`src/rtl/hub75e_pkg.sv`:
```
// Shared defaults and the receiver state type for the HUB75E capture path.
package hub75e_pkg;

    localparam int COLS_DEF  = 64;
    localparam int ROW_W_DEF = 4;
    localparam int PIX_W     = 6;

    typedef enum logic {
        IDLE  = 1'b0,
        FLUSH = 1'b1
    } rx_state_t;

endpackage

```
`src/rtl/hub75e_rx_sync.sv`:
```
// Two-flop synchronizer for a bus of asynchronous pins.
// Rising-edge detection is applied to the low EDGE_W bits.
module hub75e_rx_sync #(
    parameter int W      = 8,
    parameter int EDGE_W = 2
) (
    input  logic              clk_i,
    input  logic              rst_i,
    input  logic [W-1:0]      in_i,
    output logic [W-EDGE_W-1:0] level_o,
    output logic [EDGE_W-1:0] rise_o
);

    logic [W-1:0]      meta_q;
    logic [W-1:0]      sync_q;
    logic [EDGE_W-1:0] dly_q;

    always_ff @(posedge clk_i) begin
        if (rst_i) begin
            meta_q <= '0;
            sync_q <= '0;
            dly_q  <= '0;
        end else begin
            meta_q <= in_i;
            sync_q <= meta_q;
            dly_q  <= sync_q[EDGE_W-1:0];
        end
    end

    // Levels and edges both come from sync_q, so they stay cycle-aligned.
    assign level_o = sync_q[W-1:EDGE_W];
    assign rise_o  = sync_q[EDGE_W-1:0] & ~dly_q;

endmodule

```
`src/rtl/hub75e_rx.sv`:
```
// HUB75E bus receiver: reassembles each latched line and streams it,
// one column per cycle, into a {row, col} addressed capture RAM.
module hub75e_rx
    import hub75e_pkg::*;
#(
    parameter int COLS  = COLS_DEF,
    parameter int ROW_W = ROW_W_DEF,
    localparam int COL_W = $clog2(COLS),
    localparam int AW    = ROW_W + COL_W
) (
    input  logic             clk_i,
    input  logic             rst_i,
    input  logic             hub75e_clk_i,
    input  logic             hub75e_lat_i,
    input  logic             hub75e_r0_i,
    input  logic             hub75e_g0_i,
    input  logic             hub75e_b0_i,
    input  logic             hub75e_r1_i,
    input  logic             hub75e_g1_i,
    input  logic             hub75e_b1_i,
    input  logic [ROW_W-1:0] hub75e_addr_i,
    output logic             ram_wr_en_o,
    output logic [AW-1:0]    ram_wr_addr_o,
    output logic [2:0]       ram_wr_data_ch0_o,
    output logic [2:0]       ram_wr_data_ch1_o,
    output logic             busy_o,
    output logic             frame_done_o,
    output logic             len_err_o,
    output logic             ovf_err_o
);

    localparam int CNT_W = COL_W + 1;
    localparam logic [CNT_W-1:0] CNT_FULL = CNT_W'(COLS);
    localparam logic [CNT_W-1:0] CNT_SAT  = CNT_W'(COLS + 1);
    localparam logic [COL_W-1:0] COL_LAST = COL_W'(COLS - 1);

    logic [ROW_W+PIX_W-1:0] bus_s;
    logic [1:0]             rise_s;
    logic [PIX_W-1:0]       pix_s;
    logic [ROW_W-1:0]       addr_s;
    logic                   clk_rise;
    logic                   lat_rise;

    hub75e_rx_sync #(
        .W      (ROW_W + PIX_W + 2),
        .EDGE_W (2)
    ) u_sync (
        .clk_i   (clk_i),
        .rst_i   (rst_i),
        .in_i    ({hub75e_addr_i,
                   hub75e_r0_i, hub75e_g0_i, hub75e_b0_i,
                   hub75e_r1_i, hub75e_g1_i, hub75e_b1_i,
                   hub75e_lat_i, hub75e_clk_i}),
        .level_o (bus_s),
        .rise_o  (rise_s)
    );

    assign pix_s    = bus_s[PIX_W-1:0];
    assign addr_s   = bus_s[ROW_W+PIX_W-1:PIX_W];
    assign clk_rise = rise_s[0];
    assign lat_rise = rise_s[1];

    logic [COLS-1:0][PIX_W-1:0] sr_q, sr_d, hold_q;
    logic [CNT_W-1:0]           cnt_q, cnt_d;
    logic [COL_W-1:0]           fill_col;
    rx_state_t                  state_q;
    logic [ROW_W-1:0]           row_q;
    logic [COL_W-1:0]           col_q;

    logic             wr_en_q;
    logic [AW-1:0]    wr_addr_q;
    logic [PIX_W-1:0] wr_data_q;
    logic             busy_q;
    logic             frame_done_q;
    logic             len_err_q;
    logic             ovf_err_q;

    // The first COLS pixels of a line land directly in column COLS-1-k so a
    // short line leaves the remaining columns stale; past COLS the register
    // shifts, keeping only the most recent COLS pixels.
    always_comb begin
        sr_d     = sr_q;
        cnt_d    = cnt_q;
        fill_col = COL_LAST - cnt_q[COL_W-1:0];
        if (clk_rise) begin
            if (cnt_q >= CNT_FULL) begin
                sr_d = {sr_q[COLS-2:0], pix_s};
            end else begin
                sr_d[fill_col] = pix_s;
            end
            if (cnt_q != CNT_SAT) begin
                cnt_d = cnt_q + 1'b1;
            end
        end
    end

    always_ff @(posedge clk_i) begin
        if (rst_i) begin
            state_q      <= IDLE;
            sr_q         <= '0;
            hold_q       <= '0;
            cnt_q        <= '0;
            row_q        <= '0;
            col_q        <= '0;
            wr_en_q      <= 1'b0;
            wr_addr_q    <= '0;
            wr_data_q    <= '0;
            busy_q       <= 1'b0;
            frame_done_q <= 1'b0;
            len_err_q    <= 1'b0;
            ovf_err_q    <= 1'b0;
        end else begin
            sr_q         <= sr_d;
            cnt_q        <= cnt_d;
            wr_en_q      <= 1'b0;
            busy_q       <= 1'b0;
            frame_done_q <= 1'b0;
            len_err_q    <= 1'b0;
            ovf_err_q    <= 1'b0;
            case (state_q)
                IDLE: begin
                    if (lat_rise) begin
                        // sr_d so a pixel clocked in this same cycle is kept.
                        hold_q    <= sr_d;
                        row_q     <= addr_s;
                        col_q     <= '0;
                        len_err_q <= (cnt_d != CNT_FULL);
                        cnt_q     <= '0;
                        state_q   <= FLUSH;
                    end
                end
                FLUSH: begin
                    wr_en_q      <= 1'b1;
                    busy_q       <= 1'b1;
                    wr_addr_q    <= {row_q, col_q};
                    wr_data_q    <= hold_q[col_q];
                    frame_done_q <= (col_q == COL_LAST) && (&row_q);
                    ovf_err_q    <= lat_rise;
                    col_q        <= col_q + 1'b1;
                    if (col_q == COL_LAST) begin
                        state_q <= IDLE;
                    end
                end
            endcase
        end
    end

    assign ram_wr_en_o       = wr_en_q;
    assign ram_wr_addr_o     = wr_addr_q;
    assign ram_wr_data_ch0_o = wr_data_q[5:3];
    assign ram_wr_data_ch1_o = wr_data_q[2:0];
    assign busy_o            = busy_q;
    assign frame_done_o      = frame_done_q;
    assign len_err_o         = len_err_q;
    assign ovf_err_o         = ovf_err_q;

endmodule

```
`config.mk`:
```
export PLATFORM = ihp-sg13g2
export DESIGN_NAME = hub75e_rx
export DESIGN_NICKNAME = d
export VERILOG_FILES = /design/src/rtl/hub75e_pkg.sv /design/src/rtl/hub75e_rx_sync.sv /design/src/rtl/hub75e_rx.sv
export SDC_FILE = /design/constraint.sdc
export NUM_CORES = 2
export LEC_CHECK = 0
export ABC_AREA = 1
export BUFFER_PORTS_ARGS = -buffer_cell sg13g2_buf_4
export CORE_MARGIN = 20
export CORE_UTILIZATION = 45
export DETAILED_ROUTE_END_ITERATION = 16
export SYNTH_ARGS = -nofsm -noshare
export SYNTH_HDL_FRONTEND = slang
export SYNTH_SLANG_ARGS = --single-unit
```
`constraint.sdc`:
```
create_clock -name clk_i -period 2.8 [get_ports clk_i]
set_input_delay 0.14 -clock clk_i [delete_from_list [all_inputs] [get_ports clk_i]]
set_output_delay 0.14 -clock clk_i [all_outputs]
set_load 0.01 [all_outputs]
```
==> results.yml <==
clocking:
  max-clock-path-buffers: 3
  cts-buffers-inserted: 121
  numClockSinks: 832
  clk_pin_slew_worst_paths_ps: 30
  cts_tree: "done"
  cts-root-buf: "buf_16"
  postCtsSetupBuffers: 0
  worstSkewPairLatency_ps: 370
  htreeDepth: 4
routing:
  post_drt_wl_per_cell_um: 28.81
  first_iter_violations: 1788
  finalWirelength_um: 164000
  antenna_left: 0
  dr_total_vias: 33565
  drt_pre_antenna_iters: 5
  drc_errors: 0
  via_per_inst: 5.896
critical_path:
  crit_chain: "buf_1 > buf_1 > nor2_1 > buf_4 > buf_2 > buf_8 > a21oi_1 > nand2_1 > o21ai_1 > o21ai_1"
  path_max_fanout: 8
  cpPeakStageDelay_ps: 550
  cp_top_family: "buffers and inverters"
  reg2reg_slack_ps: 600
  critPathLaunchType: "register"
  end_kind: "register"
  cp_num_buf_inv: 5
  arrival_ps: 2420
  crit_slowest_cell: "nor2_1"
  criticalPathCategory: "register to register"
  crit_required_ps: 3010
die:
  core_um2: 159300
  taps: 0
  die-area_um2: 195200
  die_x_um: 441.8
  io_pins: 35
  rows: 105
  start_util_pct: 45.62
  die-height_um: 441.8
global_route:
  antenna_found_initial: 0
  grt.total_usage_pct: 10.67
  grt_max_degree: 17
  grt_pass1_vias: 33717
  grt_pass1_wl_um: 244600
  grt-ovfl-total: 0
job:
  max-cap-violations: 0
cells_and_area:
  utilization_pct: 53.43
  layout-drive-gt1-share_pct: 4.304
  final_common_cell: "nand2_1"
  final_cell_mix: "nand2_1 (834), dfrbpq_1 (832), tiehi (832)"
  layout.nets: 5701
  area_delta_synth_final_pct: 17.13
  antennaDiodeCount: 0
status:
  status: "finished, violations left"
  violations: "max-fanout violations"
synth:
  ys_types: 28
  yosys_warnings: 1
  ys.flop_type: "dfrbpq_1"
  syn_inst: 4601
  yosysSeqAreaShare_pct: 56.10
  syn-cell-area_um2: 72650
  synth.ff_latch_count: 832
  syn_area_per_cell_um2: 15.79
power:
  finalPower_w: 0.02715
  peakVddDrop_v: 0.01728
  p_per_area_nw_per_um2: 319.0
  p_leak_nw: 5026
sta:
  rsz0062_at_grt: "false"
  worst_slack_ps: 596.8
  skew_ps: 25.05
  worstMarginPinSlew_ps: 702.0
  hold_viol_final: 0
  drv_fanout: 1
  finalCritPeriodShare_pct: 78.69
  max_freq_mhz: 453.9
  maxSlewViolCount: 0
  relSlewSlack_pct: 72.00
  setup_tns_ps: 0
  finalSetupViolCount: 0
  fin_hold_ws_ps: 248.6
  fin_crit_ps: 2203
hold_path:
  min-delay-path-class: "register to register"
place:
  dp_slack_ps: 613.1
  gp_congestion: 0.4863
  dpl.hpwl_um: 126900
  buffer_ports.inserted: 34
==> report_power, final <==
part	total, W	internal [W]	switching [W]
logic	0.000765	0.000182	0.000583
clock network	0.0102	0.00668	0.00353
registers	0.0162	0.0161	0.0000151
==> path summary, 6_finish.rpt <==
check,depth (start not counted),endpoint,from
max,10,hold_q[247],cnt_q[6]
min,1,u_sync.sync_q[9],u_sync.meta_q[9]
max reg2reg,10,hold_q[247],cnt_q[6]
min reg2reg,1,u_sync.sync_q[9],u_sync.meta_q[9]
==> synth_stat cells (16+ instances only) <==
master	instances	share of area, %
a21o_1	45	0.79
a21oi_1	409	5.1
a221oi_1	39	0.78
a22oi_1	62	0.93
and2_1	43	0.54
buf_1	251	2.5
buf_2	100	1.2
buf_4	61	1.2
buf_8	16	0.52
dfrbpq_1	832	56
inv_1	190	1.4
nand2_1	834	8.3
nand2b_1	123	1.5
nand3_1	218	2.7
nor2_1	449	4.5
nor2_2	19	0.28
nor2b_1	44	0.55
nor3_1	45	0.56
o21ai_1	777	9.7
==> metal layers <==
metal / share of wire, % / GRT usage, % / vias up / wire length, µm
Metal4: 4.3 / 0.3704 / 29 / 6993
Metal1: - / - / 17240 / -
Metal3: 46 / 17.82 / 919 / 74920
Metal5: 0.39 / 0.1228 / - / 645
Metal2: 50 / 25.05 / 15377 / 81470
==> registers in the layout (all words and copies together), names as in the netlist <==
| name | count |
|---|---|
| wr_data_q | 6 |
| u_sync.meta_q | 12 |
| u_sync.dly_q | 2 |
| len_err_o | 1 |
| ram_wr_addr_o | 10 |
| cnt_q | 7 |
| col_q | 6 |
| state_q | 1 |
| u_sync.sync_q | 12 |
| sr_q | 384 |
| hold_q | 384 |
| busy_o | 1 |
| frame_done_o | 1 |
| ovf_err_o | 1 |
| row_q | 4 |
==> metrics by stage <==
step	cells	instance area [µm²]
global placement	5551	79030
global route	5693	85100
detailed placement	5551	79030
floorplan	5432	78680
finish	5693	85100
CTS	5693	85100
==> timing repair <==
| action | CTS | global route |
|---|---|---|
| hold endpoints to repair | 20 | 0 |
| hold buffers | 13 | 0 |
| resized for setup | 0 | 0 |
==> kinds of logic (layout without fill, tap and decap cells) <==
kind of cell / after synthesis / in the layout / synth area share (%)
buffers and inverters: 633 / 894 / 7.083
and+or+nand+nor: 1799 / 1799 / 19.42
other: 1 / 832 / 0.009990
xor gates and xnor gates: 4 / 4 / 0.07992
AOI/OAI and AO/OA: 1332 / 1332 / 17.30
DFF: 832 / 832 / 56.10
==> cell type report <==
type,count,area (µm²)
flip-flops and latches,832,40760
repair buffers,560,4556
clock buffers,129,5851
fillers,8939,74170
multi-input cells,3135,26740
tie cells,832,6038
inverters,205,1154
Note: power is estimated with default switching activity, not from simulation.
